The PDK used here is ASAP7 with modified .lib files: the timing, capacitance and power values were changed, while the .lef, .gds and wire RC files are unchanged. All results below are for the modified .lib, and differ from what the original PDK gives.

[src/rtl/uart_pkg.sv]
//------------------------------------------------------------------------------
// uart_pkg : shared constants and FSM state encoding for the UART frame arbiter
// Revision : 1.0
//------------------------------------------------------------------------------
`default_nettype none

package uart_pkg;

    localparam logic [7:0] C_HEADER_BYTE = 8'hA5;
    localparam logic [7:0] C_CH_ID0      = 8'h00;
    localparam logic [7:0] C_CH_ID1      = 8'h01;

    typedef enum logic [3:0] {
        IDLE    = 4'd0,
        GRANT   = 4'd1,
        HDR     = 4'd2,
        ID      = 4'd3,
        LEN_H   = 4'd4,
        LEN_L   = 4'd5,
        FETCH   = 4'd6,
        PAY     = 4'd7,
        CSUM    = 4'd8,
        WAIT_TX = 4'd9,
        DONE    = 4'd10
    } state_t;

endpackage

`default_nettype wire

[src/rtl/uart_rr_arbiter.sv]
//------------------------------------------------------------------------------
// uart_rr_arbiter : two-way round-robin selector, requester 0 favoured after reset
// Revision : 1.0
//------------------------------------------------------------------------------
`default_nettype none

module uart_rr_arbiter (
    input  logic       clk,
    input  logic       rst,
    input  logic [1:0] req,
    input  logic       advance,
    output logic [1:0] grant,
    output logic       last_served
);

    // prio_q names the requester that wins the next tie
    logic prio_q;
    logic prio_d;

    always_comb begin
        grant  = req;
        prio_d = prio_q;
        if (req == 2'b11) begin
            grant = prio_q ? 2'b10 : 2'b01;
        end
        if (advance) begin
            prio_d = grant[0];
        end
    end

    always_ff @(posedge clk or posedge rst) begin
        if (rst) begin
            prio_q <= 1'b0;
        end else begin
            prio_q <= prio_d;
        end
    end

    assign last_served = ~prio_q;

endmodule

`default_nettype wire

[src/rtl/uart_frame_arbiter.sv]
//------------------------------------------------------------------------------
// uart_frame_arbiter : frames payloads of two requesters onto one byte transmitter
// Optional checksum byte enabled by macro UART_FRAME_CHECKSUM_EN.   Revision : 1.0
//------------------------------------------------------------------------------
`default_nettype none

module uart_frame_arbiter
    import uart_pkg::*;
#(
    parameter logic [7:0] HEADER_BYTE = C_HEADER_BYTE,
    parameter logic [9:0] MAX_LEN     = 10'd405
) (
    input  logic       in_clk,
    input  logic       in_rst,
    input  logic [1:0] in_req,
    input  logic [9:0] in_len0,
    input  logic [9:0] in_len1,
    output logic [1:0] out_grant,
    output logic       out_rd_en,
    input  logic [7:0] in_rd_data,
    output logic       out_tx_en,
    output logic [7:0] out_tx_data,
    input  logic       in_tx_done,
    output logic       out_busy,
    output logic       out_frame_done
);

`ifdef UART_FRAME_CHECKSUM_EN
    localparam state_t C_LAST_STATE = CSUM;
`else
    localparam state_t C_LAST_STATE = DONE;
`endif

    state_t     state_q, state_d;
    state_t     ret_q, ret_d;
    logic [1:0] grant_q, grant_d;
    logic [9:0] len_q, len_d;
    logic [9:0] cnt_q, cnt_d;
    logic       tx_done_q;
    logic       tx_rise;
    logic [1:0] arb_grant;
    logic       arb_last;
    logic       advance;
    logic [9:0] req_len;
    logic [7:0] ch_id;
`ifdef UART_FRAME_CHECKSUM_EN
    logic [7:0] sum_q, sum_d;
`endif

    uart_rr_arbiter u_rr (
        .clk         (in_clk),
        .rst         (in_rst),
        .req         (in_req),
        .advance     (advance),
        .grant       (arb_grant),
        .last_served (arb_last)
    );

    assign tx_rise   = in_tx_done & ~tx_done_q;
    assign req_len   = arb_grant[1] ? in_len1 : in_len0;
    // Pointer has already advanced past this frame's owner once HDR is reached
    assign ch_id     = arb_last ? C_CH_ID1 : C_CH_ID0;
    assign out_grant = grant_q;
    assign out_busy  = (state_q != IDLE);

    always_comb begin
        state_d        = state_q;
        ret_d          = ret_q;
        grant_d        = grant_q;
        len_d          = len_q;
        cnt_d          = cnt_q;
        advance        = 1'b0;
        out_rd_en      = 1'b0;
        out_tx_en      = 1'b0;
        out_tx_data    = 8'h00;
        out_frame_done = 1'b0;
`ifdef UART_FRAME_CHECKSUM_EN
        sum_d          = sum_q;
`endif
        case (state_q)
            IDLE: begin
                if (|in_req) state_d = GRANT;
            end
            GRANT: begin
                if (|arb_grant) begin
                    grant_d = arb_grant;
                    advance = 1'b1;
                    len_d   = (req_len > MAX_LEN) ? MAX_LEN : req_len;
                    cnt_d   = '0;
`ifdef UART_FRAME_CHECKSUM_EN
                    sum_d   = '0;
`endif
                    state_d = HDR;
                end else begin
                    state_d = IDLE;
                end
            end
            HDR: begin
                out_tx_en   = 1'b1;
                out_tx_data = HEADER_BYTE;
                ret_d       = ID;
                state_d     = WAIT_TX;
            end
            ID: begin
                out_tx_en   = 1'b1;
                out_tx_data = ch_id;
                ret_d       = LEN_H;
                state_d     = WAIT_TX;
            end
            LEN_H: begin
                out_tx_en   = 1'b1;
                out_tx_data = {6'd0, len_q[9:8]};
                ret_d       = LEN_L;
                state_d     = WAIT_TX;
            end
            LEN_L: begin
                out_tx_en   = 1'b1;
                out_tx_data = len_q[7:0];
                ret_d       = (len_q == '0) ? C_LAST_STATE : FETCH;
                state_d     = WAIT_TX;
            end
            FETCH: begin
                out_rd_en = 1'b1;
                state_d   = PAY;
            end
            PAY: begin
                out_tx_en   = 1'b1;
                out_tx_data = in_rd_data;
                cnt_d       = cnt_q + 10'd1;
                ret_d       = (cnt_q + 10'd1 == len_q) ? C_LAST_STATE : FETCH;
                state_d     = WAIT_TX;
            end
`ifdef UART_FRAME_CHECKSUM_EN
            CSUM: begin
                out_tx_en   = 1'b1;
                out_tx_data = sum_q;
                ret_d       = DONE;
                state_d     = WAIT_TX;
            end
`endif
            WAIT_TX: begin
                if (tx_rise) begin
                    state_d = ret_q;
                    if (ret_q == DONE) grant_d = '0;
                end
            end
            DONE: begin
                out_frame_done = 1'b1;
                state_d        = IDLE;
            end
            default: state_d = IDLE;
        endcase
`ifdef UART_FRAME_CHECKSUM_EN
        // Header and the checksum byte itself are excluded from the sum
        if (out_tx_en && (state_q != HDR) && (state_q != CSUM)) begin
            sum_d = sum_q + out_tx_data;
        end
`endif
    end

    always_ff @(posedge in_clk or posedge in_rst) begin
        if (in_rst) begin
            state_q   <= IDLE;
            ret_q     <= IDLE;
            grant_q   <= '0;
            len_q     <= '0;
            cnt_q     <= '0;
            tx_done_q <= 1'b0;
        end else begin
            state_q   <= state_d;
            ret_q     <= ret_d;
            grant_q   <= grant_d;
            len_q     <= len_d;
            cnt_q     <= cnt_d;
            tx_done_q <= in_tx_done;
        end
    end

`ifdef UART_FRAME_CHECKSUM_EN
    always_ff @(posedge in_clk or posedge in_rst) begin
        if (in_rst) begin
            sum_q <= '0;
        end else begin
            sum_q <= sum_d;
        end
    end
`endif

endmodule

`default_nettype wire

[config.mk]
export PLATFORM = asap7
export DESIGN_NAME = uart_frame_arbiter
export DESIGN_NICKNAME = d
export VERILOG_FILES = /design/src/rtl/uart_pkg.sv /design/src/rtl/uart_rr_arbiter.sv /design/src/rtl/uart_frame_arbiter.sv
export SDC_FILE = /design/constraint.sdc
export NUM_CORES = 1
export LEC_CHECK = 0
export ABC_AREA = 0
export BC_NLDM_LIB_FILES = /design/modified/asap7sc7p5t_AO_RVT_FF_nldm_211120.lib /design/modified/asap7sc7p5t_INVBUF_RVT_FF_nldm_220122.lib /design/modified/asap7sc7p5t_OA_RVT_FF_nldm_211120.lib /design/modified/asap7sc7p5t_SIMPLE_RVT_FF_nldm_211120.lib /design/modified/asap7sc7p5t_SEQ_RVT_FF_nldm_220123.lib
export BUFFER_PORTS_ARGS = -buffer_cell BUFx2_ASAP7_75t_R
export CELL_PAD_IN_SITES_DETAIL_PLACEMENT = 0
export CELL_PAD_IN_SITES_GLOBAL_PLACEMENT = 1
export CORE_UTILIZATION = 41
export CORNER = BC
export CTS_BUF_LIST = BUFx8_ASAP7_75t_R
export DETAILED_ROUTE_END_ITERATION = 7
export PLACE_DENSITY = 0.81
export SLEW_MARGIN = 40
export SYNTH_ARGS = -nofsm -noshare
export SYNTH_HDL_FRONTEND = slang
export SYNTH_SLANG_ARGS = --single-unit
[constraint.sdc]
# times in ps, capacitances in fF
create_clock -name in_clk -period 335 [get_ports in_clk]
set_input_delay 67 -clock in_clk [delete_from_list [all_inputs] [get_ports in_clk]]
set_output_delay 67 -clock in_clk [all_outputs]
set_load 0.5 [all_outputs]
[asap7_excerpts/config.mk]
# Excerpt of asap7/config.mk
# The design's config.mk overrides what is set with ?=.
export DONT_USE_CELLS          = *x1p*_ASAP7* *xp*_ASAP7*
export DONT_USE_CELLS          += SDF* ICG*
export IO_PLACER_H             ?= M4
export IO_PLACER_V             ?= M5
export PLACE_DENSITY ?= 0.60
export MIN_ROUTING_LAYER       ?= M2
export MIN_CLK_ROUTING_LAYER   ?= M4
export MAX_ROUTING_LAYER       ?= M7
[asap7_excerpts/tech.lef]
# Excerpt of asap7/lef/asap7_tech_1x_201209.lef
LAYER M1
  TYPE ROUTING ;
  DIRECTION VERTICAL ;
  PITCH 0.036 ;
  WIDTH 0.018 ;
END M1
LAYER M2
  TYPE ROUTING ;
  DIRECTION HORIZONTAL ;
  WIDTH 0.018 ;
  PITCH 0.045 0.036 ;
END M2
LAYER M3
  TYPE ROUTING ;
  DIRECTION VERTICAL ;
  PITCH 0.036 ;
  WIDTH 0.018 ;
END M3
LAYER M4
  TYPE ROUTING ;
  DIRECTION HORIZONTAL ;
  PITCH 0.048 ;
  WIDTH 0.024 ;
END M4
LAYER M5
  TYPE ROUTING ;
  DIRECTION VERTICAL ;
  PITCH 0.048 ;
  WIDTH 0.024 ;
END M5
LAYER M6
  TYPE ROUTING ;
  DIRECTION HORIZONTAL ;
  PITCH 0.064 ;
  WIDTH 0.032 ;
END M6
LAYER M7
  TYPE ROUTING ;
  DIRECTION VERTICAL ;
  PITCH 0.064 ;
  WIDTH 0.032 ;
  TYPE ROUTING ;
  DIRECTION VERTICAL ;
END M7
# Excerpt of asap7/lef/asap7sc7p5t_28_R_1x_220121a.lef
SITE asap7sc7p5t
  CLASS CORE ;
  SIZE 0.054 BY 0.270 ;
END asap7sc7p5t
[asap7_excerpts/setRC.tcl]
# Excerpt of asap7/setRC.tcl
# Resistance in kohm and capacitance in fF, per um of wire. Final timing uses extracted values instead.
set_layer_rc -layer M2 -resistance 4.62311E-02 -capacitance 1.84542E-01
set_layer_rc -layer M3 -resistance 3.63251E-02 -capacitance 1.53955E-01
set_layer_rc -layer M4 -resistance 2.03083E-02 -capacitance 1.89434E-01
set_layer_rc -layer M5 -resistance 1.93005E-02 -capacitance 1.71593E-01
set_layer_rc -layer M6 -resistance 1.18619E-02 -capacitance 1.76146E-01
set_layer_rc -layer M7 -resistance 1.25311E-02 -capacitance 1.47030E-01
set_wire_rc -signal -resistance 3.23151E-02 -capacitance 1.73323E-01
set_wire_rc -clock -resistance 5.13971E-02 -capacitance 1.44549E-01
[asap7_excerpts/modified/cells.lib]
/* modified .lib: these are not the original PDK's values */
/* An excerpt, not the whole library; the values are the modified ones that the flow read. It holds,
   for a selection of cell families, the type with the most total area after synthesis of run 1. It
   also covers part of the worst setup path after synthesis of run 1. Delay tables are given for
   some arcs of that path, cut to the rows and columns near its slews and loads. Of an arc's
   conditions, only those that set its delay on the path are kept. Further tables are examples, with
   their first few index points only. Units and nominal conditions, the same in each file, are given
   once. Other cells, attributes and tables are omitted. */
/* /design/modified/asap7sc7p5t_AO_RVT_FF_nldm_211120.lib (modified) */
library (asap7sc7p5t_AO_RVT_FF_nldm_211120) {
  delay_model : table_lookup;
  capacitive_load_unit (1,ff);
  leakage_power_unit : "1pW";
  time_unit : "1ps";
  voltage_unit : "1V";
  nom_voltage : 0.77;
  lu_table_template (delay_template_7x7_x1) {
    variable_1 : input_net_transition;
    variable_2 : total_output_net_capacitance;
  }
  power_lut_template (power_template_7x7_x1) {
    variable_1 : input_transition_time;
    variable_2 : total_output_net_capacitance;
  }
  cell (AO21x1_ASAP7_75t_R) {
    area : 0.08748;
    leakage_power () {
      value : 111.541;
    }
    pin (Y) {
      direction : output;
      function : "(A1 * A2) + (B)";
      max_capacitance : 46.08;
      timing () {
        related_pin : "A1";
        timing_sense : positive_unate;
        timing_type : combinational;
        cell_rise (delay_template_7x7_x1) {
          index_1 ("5, 10");
          index_2 ("0.72, 1.44, 2.88");
          values ( \
            "16.8585, 19.9686, 25.5391", \
            "18.0589, 21.174, 26.7372" \
          );
        }
      }
      internal_power () {
        related_pin : "B";
        when : "(!A1 * !A2)";
        rise_power (power_template_7x7_x1) {
          index_1 ("5, 10");
          index_2 ("0.72, 1.44, 2.88");
          values ( \
            "0.150721, 0.157812, 0.163961", \
            "0.143484, 0.149319, 0.155683" \
          );
        }
      }
    }
    pin (A1) {
      direction : input;
      capacitance : 0.73781;
      rise_capacitance : 0.73781;
      fall_capacitance : 0.7278;
    }
    pin (A2) {
      direction : input;
      capacitance : 0.754666;
      rise_capacitance : 0.754666;
      fall_capacitance : 0.754461;
    }
    pin (B) {
      direction : input;
      capacitance : 0.755011;
      rise_capacitance : 0.745913;
      fall_capacitance : 0.755011;
    }
  }
}
/* /design/modified/asap7sc7p5t_INVBUF_RVT_FF_nldm_220122.lib (modified) */
library (asap7sc7p5t_INVBUF_RVT_FF_nldm_211120) {
  lu_table_template (delay_template_7x7_x1) {
    variable_1 : input_net_transition;
    variable_2 : total_output_net_capacitance;
  }
  cell (BUFx2_ASAP7_75t_R) {
    area : 0.0729;
    leakage_power () {
      value : 226.144;
    }
    pin (Y) {
      direction : output;
      function : "A";
      max_capacitance : 92.16;
      timing () {
        related_pin : "A";
        timing_sense : positive_unate;
        timing_type : combinational;
        cell_rise (delay_template_7x7_x1) {
          index_1 ("5, 10");
          index_2 ("1.44, 2.88, 5.76");
          values ( \
            "13.7313, 16.206, 20.5942", \
            "15.3813, 17.8496, 22.2405" \
          );
        }
      }
    }
    pin (A) {
      direction : input;
      capacitance : 0.646287;
      rise_capacitance : 0.646287;
      fall_capacitance : 0.645911;
    }
  }
  cell (INVx1_ASAP7_75t_R) {
    area : 0.04374;
    leakage_power () {
      value : 54.1429;
    }
    pin (Y) {
      direction : output;
      function : "!A";
      max_capacitance : 46.08;
      timing () {
        related_pin : "A";
        timing_sense : negative_unate;
        timing_type : combinational;
        cell_rise (delay_template_7x7_x1) {
          index_1 ("5, 10");
          index_2 ("0.72, 1.44, 2.88");
          values ( \
            "8.64874, 11.9373, 18.3768", \
            "11.11, 14.7376, 21.1482" \
          );
        }
      }
    }
    pin (A) {
      direction : input;
      capacitance : 0.594833;
      rise_capacitance : 0.5948;
      fall_capacitance : 0.594833;
    }
  }
}
/* /design/modified/asap7sc7p5t_OA_RVT_FF_nldm_211120.lib (modified) */
library (asap7sc7p5t_OA_RVT_FF_nldm_211120) {
  lu_table_template (delay_template_7x7_x1) {
    variable_1 : input_net_transition;
    variable_2 : total_output_net_capacitance;
  }
  cell (OAI21x1_ASAP7_75t_R) {
    area : 0.11664;
    leakage_power () {
      value : 180.402;
    }
    pin (Y) {
      direction : output;
      function : "(!A1 * !A2) + (!B)";
      max_capacitance : 46.08;
      timing () {
        related_pin : "A2";
        timing_sense : negative_unate;
        timing_type : combinational;
        cell_rise (delay_template_7x7_x1) {
          index_1 ("5, 10, 20");
          index_2 ("0.72, 1.44, 2.88");
          values ( \
            "12.3484, 15.3906, 21.3744", \
            "14.251, 17.3364, 23.3468", \
            "17.2081, 20.7324, 27.2303" \
          );
        }
      }
    }
    pin (A1) {
      direction : input;
      capacitance : 1.06572;
      rise_capacitance : 1.06572;
      fall_capacitance : 1.05343;
    }
    pin (A2) {
      direction : input;
      capacitance : 0.927871;
      rise_capacitance : 0.926745;
      fall_capacitance : 0.927871;
    }
    pin (B) {
      direction : input;
      capacitance : 1.18585;
      rise_capacitance : 1.18531;
      fall_capacitance : 1.18585;
    }
  }
}
/* /design/modified/asap7sc7p5t_SIMPLE_RVT_FF_nldm_211120.lib (modified) */
library (asap7sc7p5t_SIMPLE_RVT_FF_nldm_250407) {
  lu_table_template (delay_template_7x7) {
    variable_1 : input_net_transition;
    variable_2 : total_output_net_capacitance;
  }
  power_lut_template (power_template_7x7) {
    variable_1 : input_transition_time;
    variable_2 : total_output_net_capacitance;
  }
  cell (AND2x2_ASAP7_75t_R) {
    area : 0.08748;
    cell_leakage_power : 171.812;
    leakage_power () {
      value : 171.812;
    }
    pin (Y) {
      direction : output;
      function : "(A * B)";
      max_capacitance : 92.16;
      timing () {
        related_pin : "A";
        timing_sense : positive_unate;
        timing_type : combinational;
        cell_rise (delay_template_7x7) {
          index_1 ("5, 10, 20");
          index_2 ("1.44, 2.88");
          values ( \
            "18.3248, 21.4625", \
            "19.5479, 22.6826", \
            "21.7308, 24.8821" \
          );
        }
      }
    }
    pin (A) {
      direction : input;
      capacitance : 0.458077;
      rise_capacitance : 0.458077;
      fall_capacitance : 0.448931;
    }
    pin (B) {
      direction : input;
      capacitance : 0.467379;
      rise_capacitance : 0.466673;
      fall_capacitance : 0.467379;
    }
  }
  cell (NAND2x1_ASAP7_75t_R) {
    area : 0.08748;
    cell_leakage_power : 134.362;
    leakage_power () {
      value : 134.362;
    }
    pin (Y) {
      direction : output;
      function : "(!A) + (!B)";
      max_capacitance : 46.08;
      timing () {
        related_pin : "A";
        timing_sense : negative_unate;
        timing_type : combinational;
        cell_rise (delay_template_7x7) {
          index_1 ("5, 10, 20");
          index_2 ("0.72, 1.44, 2.88");
          values ( \
            "10.7018, 13.4649, 18.836", \
            "12.9637, 15.7433, 21.151", \
            "16.9661, 20.2734, 25.8943" \
          );
        }
      }
      internal_power () {
        related_pin : "B";
        rise_power (power_template_7x7) {
          index_1 ("5, 10");
          index_2 ("0.72, 1.44");
          values ( \
            "0.196834, 0.215203", \
            "0.179524, 0.195461" \
          );
        }
      }
    }
    pin (A) {
      direction : input;
      capacitance : 0.960292;
      rise_capacitance : 0.960292;
      fall_capacitance : 0.930326;
    }
    pin (B) {
      direction : input;
      capacitance : 0.961689;
      rise_capacitance : 0.960257;
      fall_capacitance : 0.961689;
    }
  }
  cell (NOR2x1_ASAP7_75t_R) {
    area : 0.08748;
    cell_leakage_power : 108.26;
    leakage_power () {
      value : 108.26;
    }
    pin (Y) {
      direction : output;
      function : "(!A * !B)";
      max_capacitance : 46.08;
      timing () {
        related_pin : "A";
        timing_sense : negative_unate;
        timing_type : combinational;
        cell_rise (delay_template_7x7) {
          index_1 ("5, 10");
          index_2 ("0.72, 1.44");
          values ( \
            "13.2483, 16.9369", \
            "15.628, 19.4343" \
          );
        }
      }
    }
    pin (A) {
      direction : input;
      capacitance : 1.26375;
      rise_capacitance : 1.22119;
      fall_capacitance : 1.26375;
    }
    pin (B) {
      direction : input;
      capacitance : 1.28086;
      rise_capacitance : 1.28086;
      fall_capacitance : 1.27859;
    }
  }
  cell (OR4x1_ASAP7_75t_R) {
    area : 0.10206;
    cell_leakage_power : 118.142;
    leakage_power () {
      value : 118.142;
    }
    pin (Y) {
      direction : output;
      function : "(A) + (B) + (C) + (D)";
      max_capacitance : 46.08;
    }
    pin (A) {
      direction : input;
      capacitance : 0.551821;
      rise_capacitance : 0.551821;
      fall_capacitance : 0.550519;
    }
    pin (B) {
      direction : input;
      capacitance : 0.515462;
      rise_capacitance : 0.505801;
      fall_capacitance : 0.515462;
    }
    pin (C) {
      direction : input;
      capacitance : 0.514361;
      rise_capacitance : 0.503719;
      fall_capacitance : 0.514361;
    }
    pin (D) {
      direction : input;
      capacitance : 0.529572;
      rise_capacitance : 0.518003;
      fall_capacitance : 0.529572;
    }
  }
  cell (OR5x1_ASAP7_75t_R) {
    area : 0.11664;
    pin (Y) {
      direction : output;
      function : "(A) + (B) + (C) + (D) + (E)";
      max_capacitance : 46.08;
      timing () {
        related_pin : "B";
        timing_sense : positive_unate;
        timing_type : combinational;
        cell_fall (delay_template_7x7) {
          index_1 ("20, 40, 80");
          index_2 ("2.88, 5.76");
          values ( \
            "55.7105, 67.8807", \
            "61.6283, 73.8348", \
            "70.8418, 83.3101" \
          );
        }
      }
      timing () {
        related_pin : "E";
        timing_sense : positive_unate;
        timing_type : combinational;
        cell_fall (delay_template_7x7) {
          index_1 ("10, 20, 40");
          index_2 ("1.44, 2.88");
          values ( \
            "50.7809, 58.1632", \
            "52.8642, 60.2363", \
            "56.2855, 63.6652" \
          );
        }
      }
    }
    pin (A) {
      direction : input;
      capacitance : 0.476566;
      rise_capacitance : 0.476566;
      fall_capacitance : 0.474966;
    }
    pin (B) {
      direction : input;
      capacitance : 0.438882;
      rise_capacitance : 0.429311;
      fall_capacitance : 0.438882;
    }
    pin (C) {
      direction : input;
      capacitance : 0.437198;
      rise_capacitance : 0.427163;
      fall_capacitance : 0.437198;
    }
    pin (D) {
      direction : input;
      capacitance : 0.437539;
      rise_capacitance : 0.426724;
      fall_capacitance : 0.437539;
    }
    pin (E) {
      direction : input;
      capacitance : 0.471785;
      rise_capacitance : 0.460281;
      fall_capacitance : 0.471785;
    }
  }
  cell (TIEHIx1_ASAP7_75t_R) {
    area : 0.04374;
    cell_leakage_power : 2.16212;
    leakage_power () {
      value : 2.16212;
    }
    pin (H) {
      direction : output;
      function : "1";
    }
  }
  cell (XNOR2x1_ASAP7_75t_R) {
    area : 0.17496;
    pin (Y) {
      direction : output;
      function : "(A * B) + (!A * !B)";
      max_capacitance : 46.08;
      timing () {
        related_pin : "B";
        timing_sense : positive_unate;
        timing_type : combinational;
        when : "A";
        cell_fall (delay_template_7x7) {
          index_1 ("10, 20, 40");
          index_2 ("0.72, 1.44, 2.88");
          values ( \
            "16.2141, 18.1559, 21.6989", \
            "19.5372, 21.4785, 25.0232", \
            "24.3022, 26.3035, 29.8864" \
          );
        }
      }
    }
    pin (A) {
      direction : input;
      capacitance : 1.95022;
      rise_capacitance : 1.89843;
      fall_capacitance : 1.95022;
    }
    pin (B) {
      direction : input;
      capacitance : 1.97112;
      rise_capacitance : 1.95454;
      fall_capacitance : 1.97112;
    }
  }
  cell (XNOR2x2_ASAP7_75t_R) {
    area : 0.16038;
    cell_leakage_power : 311.817;
    leakage_power () {
      value : 311.817;
    }
    pin (Y) {
      direction : output;
      function : "(A * B) + (!A * !B)";
      max_capacitance : 92.16;
    }
    pin (A) {
      direction : input;
      capacitance : 1.2554;
      rise_capacitance : 1.24796;
      fall_capacitance : 1.2554;
    }
    pin (B) {
      direction : input;
      capacitance : 1.17663;
      rise_capacitance : 1.17663;
      fall_capacitance : 1.06513;
    }
  }
}
/* /design/modified/asap7sc7p5t_SEQ_RVT_FF_nldm_220123.lib (modified) */
library (asap7sc7p5t_SEQ_RVT_FF_nldm_220123) {
  lu_table_template (delay_template_7x7) {
    variable_1 : input_net_transition;
    variable_2 : total_output_net_capacitance;
  }
  power_lut_template (passive_power_template_7x1) {
    variable_1 : input_transition_time;
  }
  cell (DFFASRHQNx1_ASAP7_75t_R) {
    area : 0.37908;
    leakage_power () {
      value : 245.966;
    }
    pin (QN) {
      direction : output;
      function : "IQN";
      max_capacitance : 46.08;
      timing () {
        related_pin : "CLK";
        timing_sense : non_unate;
        timing_type : rising_edge;
        cell_fall (delay_template_7x7) {
          index_1 ("5, 10");
          index_2 ("2.88, 5.76, 11.52");
          values ( \
            "89.7727, 108.269, 138.097", \
            "92.7254, 111.216, 141.043" \
          );
        }
      }
    }
    pin (CLK) {
      direction : input;
      capacitance : 0.56353;
      rise_capacitance : 0.56353;
      fall_capacitance : 0.563313;
      internal_power () {
        when : "(!D * !RESETN * !SETN * !QN)";
        rise_power (passive_power_template_7x1) {
          index_1 ("5, 10");
          values ( \
            "0.264255, 0.260431" \
          );
        }
      }
    }
    pin (D) {
      direction : input;
      capacitance : 0.69824;
      rise_capacitance : 0.69824;
      fall_capacitance : 0.694972;
    }
    pin (RESETN) {
      direction : input;
      capacitance : 0.899258;
      rise_capacitance : 0.899258;
      fall_capacitance : 0.896339;
    }
    pin (SETN) {
      direction : input;
      capacitance : 1.3042;
      rise_capacitance : 1.30156;
      fall_capacitance : 1.3042;
    }
    ff (IQN,IQNN) {
      clear : "!SETN";
      clocked_on : "CLK";
      next_state : "!D";
      preset : "!RESETN";
    }
  }
}
The following results are with the modified .lib, not the original.
* Cells and area after synthesis of run 1, for the excerpt's cell types *
cells by type
  library cell                   number  area of all instances (um^2)
  DFFASRHQNx1                    31      11.751
  NAND2x1                        21      1.837
  AO21x1                         18      1.575
  OAI21x1                        13      1.516
  AND2x2                         17      1.487
  INVx1                          28      1.225
  BUFx2                          12      0.875
  NOR2x1                         10      0.875
  XNOR2x2                        5       0.802
  OR4x1                          7       0.714
  OR5x1                          2       0.233
  XNOR2x1                        1       0.175
  TIEHIx1                        1       0.044
  types not in the excerpt (16)  90      10.119
  all cells                      256     33.228

* Worst setup path after synthesis of run 1, arc by arc *
No wires, ideal clock.

start of the path
  path kind = flip-flop to flip-flop
  launch clock arrival = 0.0 ps

arcs
  library cell  pins       edge in and out  input slew (ps)  fanout  load (fF)  cell delay (ps)
  DFFASRHQNx1   CLK to QN  rise to fall     0.0              7       4.25       95.6
  OR5x1         B to Y     fall to fall     64.0             6       3.47       69.7
  OR5x1         E to Y     fall to fall     37.6             1       1.97       58.6
  XNOR2x1       B to Y     fall to fall     27.1             2       1.16       22.4
  OR4x1         A to Y     fall to fall     14.5             1       0.55       33.3
  OR4x1         A to Y     fall to fall     12.9             2       1.49       38.0
  OAI21x1       A2 to Y    fall to rise     19.9             1       0.70       17.1

at the end point
  arrival = 334.7 ps
  required time = 301.8 ps
  path slack = -32.9 ps

The following results are with the modified .lib, not the original.
==> results of run 1 <==
==> cell usage after synthesis <==
master        n
AOI22x1       1
OA21x2       13
NAND3x1       1
OAI22x1       7
AND2x2       17
OR5x1         2
OR2x2         4
NOR2x1       10
NAND2x1      21
BUFx2        12
AND5x1        1
OR4x1         7
OR3x1         8
XNOR2x2       5
AND4x1        4
AOI21x1       7
AO22x1        3
TIEHIx1       1
INVx1        28
AO221x1       3
AO32x1        8
AND3x1       17
OA211x2       5
OA22x2        3
XNOR2x1       1
OAI21x1      13
XOR2x2        5
AO21x1       18
DFFASRHQNx1  31
==> power groups by stage <==
stage                     Clock [mW]  Sequential, mW  Combinational (mW)
final                          0.140           0.160               0.466
after global placement             0           0.165               0.422
after detailed placement           0           0.165               0.425
after global routing           0.146           0.163               0.487
after floorplan                    0           0.166               0.321
after CTS                      0.142           0.160               0.448
==> cell families after synthesis <==
family,Yosys count
XOR/XNOR,11
buffers and inverters,40
AND/OR/NAND/NOR,92
other,1
flip-flops,31
AO/OA/AOI/OAI,81
==> routing by layer <==
layer  vias to the layer above  global-route usage
M1                        1107                   -
M2                        1508               0.188
M3                         182               0.153
M4                          18              0.0235
M5                           0              0.0216
M6                           0                   0
M7                           -                   0
==> through the flow <==
step / setup WS (ps) / TNS (ps) / power [mW] / area [um2] / util
after global routing: -15.6 / -30.6 / 0.796 / 44.5 / 0.557
after detailed placement: -6.22 / -7.02 / 0.590 / 42.3 / 0.529
after floorplan: -27.5 / -47.3 / 0.487 / 34.5 / -
after global placement: -1.94 / -1.94 / 0.587 / 42.3 / 0.529
final: -7.97 / -10.9 / 0.766 / 44.5 / 0.557
after CTS: -7.94 / -10.8 / 0.750 / 43.9 / 0.550
==> worst max-delay path by stage <==
stage | endpoint | slack, ps | cells past startpoint
final | ret_q[3] | -8 | 6
after global routing | ret_q[3] | -16 | 6
after CTS | ret_q[3] | -8 | 6
after detailed placement | ret_q[3] | -6 | 6
after global placement | ret_q[3] | -2 | 6
after floorplan | ret_q[3] | -27 | 6
==> state kept, by name, summed over array words and instances (netlist names) <==
register     cells
out_grant        2
state_q          4
tx_done_q        1
len_q            9
u_rr.prio_q      1
ret_q            4
cnt_q           10
==> cell type report <==
type / count / share of cell area
timing repair buffer: 92 / 0.171
sequential: 31 / 0.264
inverter: 28 / 0.0278
multi-input combinational: 184 / 0.439
clock buffer: 5 / 0.0197
tap: 66 / 0.0432
clock inverter: 3 / 0.00491
tie: 31 / 0.0305
==> critical path, cell delays in order, from the launching register on <==
cell	delay [ps]
DFFASRHQNx1	82
OR5x1	65
OR5x1	54
XNOR2x1	23
OR4x1	35
OR4x1	39
OAI21x1	18
==> timing repair <==
action / in CTS / in global routing
pin swaps: 1 / 4
setup endpoints to repair: 11 / 8
resized for setup: 4 / 8
setup buffers: 5 / 3
==> metrics.md, run 1 <==
| Metric | Value |
|---|---|
| Most common cell after layout, fill and taps aside | BUFx2 |
| CP Data Arrival Time | 355 ps |
| Commonest cells after routing, fill and taps aside | BUFx2, BUFx3, DFFASRHQNx1, TIEHIx1, INVx1 |
| Worst setup path start | cnt_q[1] |
| Parity-gate share of the synthesized area counting xor and xnor cells | 0.0535 |
| Initial standard-cell utilization of the core | 0.416 |
| Width of the chip | 11.0 um |
| Rel. slew slack | 0.721 |
| Routed Wire Length | 750 um |
| Number of instances in the placed design | 424 |
| Hold slack final | 18.5 ps |
| Worst min-delay path category | input port to flop |
| Non-filler cells in the finished layout | 440 |
| Routed length on M4 | 85 um |
| Capturing element type of the critical path | flop |
| Detailed-routing wirelength on M2 | 297 um |
| Clock Skews | 1.54 ps |
| Post-DP HPWL | 601 um |
| Die H | 11.0 um |
| Reg2reg start | cnt_q[1] |
| Number of iterations in the first detailed-routing pass | 3 |
| CTS tree | done |
| Top Metal Used | M5 |
| Power per Cell Area | 17200 nW/um2 |
| Req. time, crit path | 347 ps |
| Worst Hold Endpoint | tx_done_q |
| Peak Freq | 2.92 GHz |
| Path depth of the worst reg2reg path | 6 |
| Reported max-cap violation count | 0 |
| Internal power consumption | 463 uW |
| Sw frac | 0.396 |
| Number of remaining DRC errors | 0 |
| Capturing point of the worst reg2reg path | ret_q[3] |
| Actual transition at the worst max-transition pin | 89.2 ps |
| Number of buffers created by CTS | 5 |
| Final critical-path required period | 343 ps |
| CTS H-tree lvls | 2 |
| Unrepaired setup endpoints after global routing | yes |
| Share of synthesized cell area in full adder, half adder and majority cells | 0 |
| Slew Viols, Final | 0 |
| Inserted Diodes | 0 |
| CP Class | flop to flop |
| Count of standard-cell rows | 33 |
| Worst Path Max Fanout | 5 |
| Wire length on M3 | 352 um |
| Count of hold-fix buffers inserted at cts | 0 |
| Io pins | 47 |
| Leakage power total | 52.3 nW |
| Clock latency reported for the late side of the worst-skew pair | 39 ps |
| Library cell with the largest summed area after synthesis | DFFASRHQNx1 |
| Synthesized-area fraction occupied by ao, oa, aoi and oai cells | 0.276 |
| Total global-route track usage | 0.0791 |
| Number of nets in the finished design | 406 |
| Maximum number of pins on one net before global-route repair | 32 |
| Clock group share of total power | 0.183 |
| Combinational family with the most area after synthesis | compound AO/OA/AOI/OAI gates |
| 1st-iter DRT viols | 44 |
| Clk buf depth | 2 |
| Mapped Area | 33.2 um2 |
| Flop2flop setup slack | -8 ps |
| Post-synthesis sequential element count | 31 |
| Combinational share of power | 0.608 |
| Synth Area per Inst | 0.130 um2 |
| Final routed wire length divided by cell count | 1.70 um |
| Leading cell types by total area after synthesis | DFFASRHQNx1, NAND2x1, AO21x1, OAI21x1, AND2x2 |
| Final setup violation count | 2 |
| Share of synthesized area occupied by flip-flops and latches | 0.354 |
| Register area | 11.8 um2 |
| Top-area cell type share of the netlist area | 0.354 |
| Number of vias in the routed layout | 2815 |
| Peak ir drop on the vdd network | 4990 uV |
| Power share of the sequential group | 0.209 |
| Ys Warns | 1 |
| Violations in the final reports | negative setup slack |
| Number of library cell types mapped by synthesis | 29 |
| Outcome | finished, violations left |
| GRT overflow | 0 |
| Hold wc startpoint | in_tx_done |
| Fraction of the cycle the final worst path needs | 1.02 |
| Global-route wire length before repair | 1.25 mm |
| Critical Path Source Type | flop |
| Setup slack after layout | -7.97 ps |
| Number of sinks driven by the clock tree | 31 |
| RePlAce Congestion | 0.581 |
| Core Footprint | 79.9 um2 |
| Fraction of layout instances using a drive strength above 1 | 0.412 |
| Cells on Worst Hold Path | 1 |
| Area delta synth->final | 34.0% |
| Clock root buffer | BUFx8 |
| Multi-input gate area | 19.5 um2 |
| Total die area | 121 um2 |
| Fin. Hold Viols | 0 |
| Number of filler cells placed in the layout | 439 |
| Number of global-route vias before repair | 2624 |
| Number of standard cells after synthesis | 256 |
| Share of synthesized cell area in and, or, nand and nor gates | 0.252 |
| Net Sw Power | 304 uW |
| Vias per cell | 6.40 |
| Buffers on Ports | 46 |
| Antenna Nets Post-Route | 0 |
| Clock transition at the register clock pins on the worst setup and hold paths after CTS | 12 ps |
Note: power is estimated with default switching activity, not from simulation.
==> run 2: changes to the inputs <==
Settings changed: RECOVER_POWER from default to 100.
The following results are with the modified .lib, not the original.
==> run 2 against run 1 <==
  * The run still ends with negative setup slack unresolved
  * Flip-flop and latch count stayed put
  * Global-route usage is the same
  * Non-clock buffer count unchanged
  * Setup slack unchanged
  * Power shrank 1.2%
  * Sequential share of layout area increased by 0.18 points
  * Clock skew unchanged
  * Utilization is 0.38 points lower
==> metrics.md, run 2 (synthesis gave the netlist of run 1 again) <==
| Metric | Value |
|---|---|
| Routed length on M4 | 84 um (-1.2%) |
| Sum Neg Setup Slack | -26.7 ps (-15.8 ps) |
| Clock root buffer | BUFx8 |
| Clock transition at the register clock pins on the worst setup and hold paths after CTS | 12 ps (about the same) |
| Count of hold-fix buffers inserted at cts | 0 (unchanged) |
| GRT overflow | 0 (unchanged) |
| Leakage power total | 51.0 nW (-2.4%) |
| Reported max-cap violation count | 0 (unchanged) |
| Final core utilization | 0.553 (-0.00383) |
| CTS tree | done |
| Flop2flop setup slack | -8 ps (about the same) |
| Final routed wire length divided by cell count | 1.71 um (+0.40%) |
| Commonest cells after routing, fill and taps aside | BUFx2, BUFx3, DFFASRHQNx1, TIEHIx1, INVx1 |
| Sw frac | 0.399 (+0.00303) |
| Reg2reg start | cnt_q[1] |
| Unrepaired setup endpoints after global routing | yes |
| Capturing element type of the critical path | flop |
| Peak ir drop on the vdd network | 4930 uV (-1.2%) |
| Flip-flop count of the largest register after layout | 10 (unchanged) |
| Number of vias in the routed layout | 2835 (+0.71%) |
| Internal power consumption | 455 uW (-1.7%) |
| Width of the chip | 11.0 um (unchanged) |
| Buffers on Ports | 46 (unchanged) |
| CP Data Arrival Time | 355 ps (about the same) |
| CP Class | flop to flop |
| Number of global-route vias before repair | 2624 (unchanged) |
| Setup slack after layout | -7.97 ps (unchanged) |
| 1st-iter DRT viols | 44 (unchanged) |
| Fraction of the cycle the final worst path needs | 1.02 (unchanged) |
| Detailed-routing wirelength on M2 | 301 um (+1.3%) |
| Number of sinks driven by the clock tree | 31 (unchanged) |
| Hold slack final | 18.1 ps (-0.319 ps) |
| Final setup violation count | 8 (+6) |
| Clock group share of total power | 0.186 (+0.003) |
| Antenna Nets Post-Route | 0 (unchanged) |
| Power share of the sequential group | 0.211 (+0.002) |
| CTS H-tree lvls | 2 (unchanged) |
| Number of instances in the placed design | 424 (unchanged) |
| Fraction of layout instances using a drive strength above 1 | 0.409 (-0.00267) |
| Final critical-path required period | 343 ps (unchanged) |
| Setup WS pre-CTS | -6.22 ps (unchanged) |
| Clk buf depth | 2 (unchanged) |
| Outcome | finished, violations left |
| Path depth of the worst reg2reg path | 6 (unchanged) |
| Rel. slew slack | 0.610 (-0.112) |
| Slew Viols, Final | 0 (unchanged) |
| Most common cell after layout, fill and taps aside | BUFx2 |
| Vias per cell | 6.44 (+0.71%) |
| Die H | 11.0 um (unchanged) |
| Critical Path Source Type | flop |
| Registers with the most flip-flops | cnt_q (10), len_q (9) |
| Register with the most flip-flops | cnt_q |
| Peak Freq | 2.92 GHz (unchanged) |
| DP Area | 42.3 um2 (unchanged) |
| Worst setup path start | cnt_q[1] |
| Core Footprint | 79.9 um2 (unchanged) |
| Clock latency reported for the late side of the worst-skew pair | 39 ps (about the same) |
| Worst min-delay path category | input port to flop |
| Total global-route track usage | 0.0791 (unchanged) |
| Clock Skews | 1.54 ps (unchanged) |
| Non-filler cells in the finished layout | 440 (unchanged) |
| Power per Cell Area | 17100 nW/um2 (-0.52%) |
| Multi-input gate area | 19.4 um2 (-0.60%) |
| Number of iterations in the first detailed-routing pass | 3 (unchanged) |
| Io pins | 47 (unchanged) |
| Worst setup path endpoint | ret_q[3] |
| Global-route wire length before repair | 1.25 mm (unchanged) |
| Net Sw Power | 302 uW (-0.45%) |
| RePlAce Congestion | 0.581 (unchanged) |
| Area delta synth->final | 33.0% |
| Non-Filler Cell Area, Final | 44.2 um2 (-0.69%) |
| Number of buffers created by CTS | 5 (unchanged) |
| Actual transition at the worst max-transition pin | 125 ps (+35.7 ps) |
| Wire length on M3 | 352 um (unchanged) |
| Register area | 11.8 um2 (unchanged) |
| Initial standard-cell utilization of the core | 0.416 (unchanged) |
| Inserted Diodes | 0 (unchanged) |
| Capturing point of the worst reg2reg path | ret_q[3] |
| Worst Path Max Fanout | 5 (unchanged) |
| Violations in the final reports | negative setup slack |
| Number of nets in the finished design | 406 (unchanged) |
| Post-DP HPWL | 601 um (unchanged) |
| Combinational share of power | 0.603 (-0.005) |
| Number of remaining DRC errors | 0 (unchanged) |
| Total die area | 121 um2 (unchanged) |
| Routed Wire Length | 753 um (+0.40%) |
| Number of filler cells placed in the layout | 449 (+2.3%) |
| Power, Total | 757 uW (-1.2%) |
| Count of standard-cell rows | 33 (unchanged) |
| Maximum number of pins on one net before global-route repair | 32 (unchanged) |
| Fin. Hold Viols | 0 (unchanged) |
| Req. time, crit path | 347 ps (about the same) |
[run 2: cell count changes in the layout (fill, tap and decap cells not counted)]
| cell | previous run | this run |
|---|---|---|
| BUFx2 | 45 | 55 |
| NAND2x1 | 20 | 21 |
| BUFx3 | 43 | 33 |
| NAND2x2 | 1 | 0 |
| AND2x4 | 2 | 1 |
| AND2x2 | 15 | 16 |
| BUFx6f | 4 | 3 |
| BUFx4 | 0 | 1 |
[run 2: what timing repair did]
item	CTS	global route
setup endpoints to repair	11	8
gates resized for setup	4	8
pin swaps	1	4
setup buffers	5	3
[run 2: layer usage]
metal / global-route usage / share of wire
M7: 0 / 0
M6: 0 / 0
M5: 0.0216 / 0.020
M4: 0.0235 / 0.11
M3: 0.153 / 0.47
M2: 0.188 / 0.40
[run 2: area by class of cell]
| class | instances | share of cell area |
|---|---|---|
| flip-flops and latches | 31 | 0.266 |
| repair buffers | 92 | 0.168 |
| inverters | 28 | 0.0280 |
| tie cells | 31 | 0.0307 |
| well taps | 66 | 0.0435 |
| clock inverters | 3 | 0.00495 |
| clock buffers | 5 | 0.0198 |
| multi-input cells | 184 | 0.439 |
[run 2: critical path, cell delays in order, from the launching register on]
cell,delay [ps]
DFFASRHQNx1,82
OR5x1,65
OR5x1,54
XNOR2x1,23
OR4x1,35
OR4x1,39
OAI21x1,18
[run 2: power by group through the flow]
stage / Sequential (mW) / Combinational, mW / Clock (mW)
2_1_floorplan: 0.166 / 0.321 / 0
3_3_place_gp: 0.165 / 0.422 / 0
3_5_place_dp: 0.165 / 0.425 / 0
4_1_cts: 0.160 / 0.448 / 0.142
5_1_grt: 0.163 / 0.477 / 0.146
6_report: 0.160 / 0.456 / 0.141
[run 2: how the worst min path moves through the flow]
stage | from | endpoint | slack, ps | depth (start not counted)
2_1_floorplan | in_tx_done | tx_done_q | 48 | 0
4_1_cts | in_tx_done | tx_done_q | 18 | 1
5_1_grt | in_tx_done | tx_done_q | 17 | 1
3_5_place_dp | in_tx_done | tx_done_q | 63 | 1
3_3_place_gp | in_tx_done | tx_done_q | 63 | 1
6_report | in_tx_done | tx_done_q | 18 | 1
==> run 3: changes to the inputs <==
Settings changed: BUFFER_PORTS_ARGS -buffer_cell BUFx2_ASAP7_75t_R to default, CORE_UTILIZATION 41 to 46, DONT_BUFFER_PORTS from default to 1, PLACE_DENSITY 0.81 to 0.76.
The following results are with the modified .lib, not the original.
==> run 3 against run 2 <==
  * The flow still finishes with violations (negative setup slack)
  * Die area fell by 8.9%
  * Clock power down 4%
  * Utilization grew 0.52 points
  * Combinational power fell by 15%
  * Global-route usage increased by 0.23 points
  * Critical path depth unchanged
  * Via count shrank 7.5%
  * Setup slack got worse by 4.9 ps
  * Power decreased by 9.3%
  * Highest routed layer unchanged
  * Non-clock buffer count is 59 lower
==> metrics.md, run 3 (synthesis gave the netlist of run 1 again) <==
| Metric | Value |
|---|---|
| Number of sinks driven by the clock tree | 31 (unchanged) |
| Final core utilization | 0.559 (+0.00524) |
| Number of vias in the routed layout | 2621 (-7.5%) |
| Clock Skews | 1.85 ps (+0.307 ps) |
| Setup slack after layout | -12.8 ps (-4.87 ps) |
| Routed Wire Length | 732 um (-2.8%) |
| Reported max-cap violation count | 0 (unchanged) |
| Number of iterations in the first detailed-routing pass | 3 (unchanged) |
| Capturing element type of the critical path | flop |
| Global-route wire length before repair | 1.13 mm (-9.4%) |
| Die H | 10.5 um (-4.6%) |
| Number of global-route vias before repair | 2353 (-10%) |
| Post-DP HPWL | 577 um (-4.0%) |
| CP Class | flop to flop |
| Number of filler cells placed in the layout | 425 (-5.3%) |
| Vias per cell | 6.95 (+7.9%) |
| CP Data Arrival Time | 359 ps (+3 ps) |
| Fin. Hold Viols | 0 (unchanged) |
| Detailed-routing wirelength on M2 | 284 um (-5.6%) |
| Final setup violation count | 3 (-5) |
| CTS tree | done |
| Io pins | 47 (unchanged) |
| Final routed wire length divided by cell count | 1.94 um (+13%) |
| Unrepaired setup endpoints after global routing | yes |
| Final critical-path required period | 348 ps (+4.87 ps) |
| CTS H-tree lvls | 2 (unchanged) |
| Total die area | 110 um2 (-8.9%) |
| Worst Path Max Fanout | 6 (+1) |
| Total global-route track usage | 0.0814 (+0.00229) |
| Setup WS pre-CTS | -12.7 ps (-6.52 ps) |
| Routed length on M4 | 90 um (+7.1%) |
| Hold slack final | 3.87 ps (-14.3 ps) |
| Core Footprint | 70.5 um2 (-12%) |
| DP Area | 38.2 um2 (-9.7%) |
| Maximum number of pins on one net before global-route repair | 32 (unchanged) |
| Number of remaining DRC errors | 0 (unchanged) |
| Count of hold-fix buffers inserted at cts | 0 (unchanged) |
| 1st-iter DRT viols | 41 (-6.8%) |
| Non-Filler Cell Area, Final | 39.4 um2 (-11%) |
| Clk buf depth | 2 (unchanged) |
| GRT overflow | 0 (unchanged) |
| Buffers on Ports | 0 (-100%) |
| RePlAce Congestion | 0.564 (-2.9%) |
| Slew Viols, Final | 0 (unchanged) |
| Sum Neg Setup Slack | -23.4 ps (+3.28 ps) |
| Area delta synth->final | 18.6% |
| Rel. slew slack | 0.622 (+0.0122) |
| Cells on Worst Hold Path | 0 (-1) |
| Fraction of layout instances using a drive strength above 1 | 0.295 (-0.114) |
| Wire length on M3 | 329 um (-6.5%) |
| Register with the most flip-flops | cnt_q |
| Power per Cell Area | 17400 nW/um2 (+1.8%) |
| Clock transition at the register clock pins on the worst setup and hold paths after CTS | 12 ps (about the same) |
| Worst min-delay path category | input port to flop |
| Violations in the final reports | negative setup slack |
| Commonest cells after routing, fill and taps aside | DFFASRHQNx1, TIEHIx1, INVx1 |
| Clock root buffer | BUFx8 |
| Leakage power total | 41.4 nW (-19%) |
| Clock latency reported for the late side of the worst-skew pair | 39 ps (about the same) |
| Count of standard-cell rows | 31 (-6.1%) |
| Antenna Nets Post-Route | 0 (unchanged) |
| Outcome | finished, violations left |
| Number of nets in the finished design | 347 (-15%) |
| Critical Path Source Type | flop |
| Inserted Diodes | 0 (unchanged) |
| Initial standard-cell utilization of the core | 0.471 (+0.0552) |
| Registers with the most flip-flops | cnt_q (10), len_q (9) |
| Path depth of the worst reg2reg path | 6 (unchanged) |
| Peak Freq | 2.87 GHz (-1.4%) |
| Peak ir drop on the vdd network | 4280 uV (-13%) |
| Req. time, crit path | 346 ps (-2 ps) |
| Number of buffers created by CTS | 5 (unchanged) |
| Actual transition at the worst max-transition pin | 121 ps (-3.91 ps) |
| Fraction of the cycle the final worst path needs | 1.04 (+0.0145) |
| Width of the chip | 10.5 um (-4.6%) |
| Flip-flop count of the largest register after layout | 10 (unchanged) |
[run 3: changes by cell type in the layout (fill, tap and decap cells not counted), sizes merged]
cell  delta
BUF     -59
[run 3: metal layers]
layer / up-vias / GRT usage / part of all wire
M1: 988 / - / -
M2: 1439 / 0.193 / 0.39
M3: 168 / 0.146 / 0.45
M4: 26 / 0.0349 / 0.12
M5: 0 / 0.0268 / 0.037
M6: 0 / 0 / 0
M7: - / 0 / 0
[run 3: repair_timing]
| item | 4_1_cts | 5_1_grt |
|---|---|---|
| setup buffers | 0 | 3 |
| setup endpoints to repair | 4 | 4 |
| pin swaps | 1 | 1 |
| resized for setup | 1 | 1 |
| gates cloned | 0 | 0 |
[run 3: final timing paths]
kind	startpoint	to	slack [ps]
worst max-delay path	cnt_q[1]	ret_q[3]	-13
worst min-delay path	in_tx_done	tx_done_q	4
worst max register to register	cnt_q[1]	ret_q[3]	-13
worst min register to register	out_grant[0]	out_grant[0]	73
max in group asynchronous	in_rst	cnt_q[9]	272
min in group asynchronous	in_rst	out_grant[0]	29
[run 3: final cells by class]
type	instances	area (um2)	area share
well taps	62	1.81	0.0459
inverters	28	1.22	0.0311
tie cells	31	1.36	0.0344
multi-input cells	184	19.3	0.491
clock buffers	5	0.875	0.0222
clock inverters	3	0.160	0.00407
flip-flops and latches	31	11.8	0.298
repair buffers	33	2.87	0.0729
[run 3: per-stage QoR]
| stage | power (mW) | cells |
|---|---|---|
| final | 0.687 | 377 |
| after global placement | 0.548 | 366 |
| after global routing | 0.712 | 377 |
| after CTS | 0.688 | 374 |
| after floorplan | 0.487 | 286 |
| after detailed placement | 0.550 | 366 |
[run 3: critical path: stages (launching register included)]
cell	delay, ps
DFFASRHQNx1	80
OR5x1	67
OR5x1	57
XNOR2x1	24
OR4x1	35
OR4x1	39
OAI21x1	18
[run 3: report_power, final]
| part | leakage [nW] | switching (mW) | total [mW] | internal [mW] |
|---|---|---|---|---|
| sequential | 4.40 | 0.0345 | 0.164 | 0.129 |
| combinational | 34.9 | 0.192 | 0.387 | 0.195 |
| clock | 2.11 | 0.0562 | 0.136 | 0.0801 |
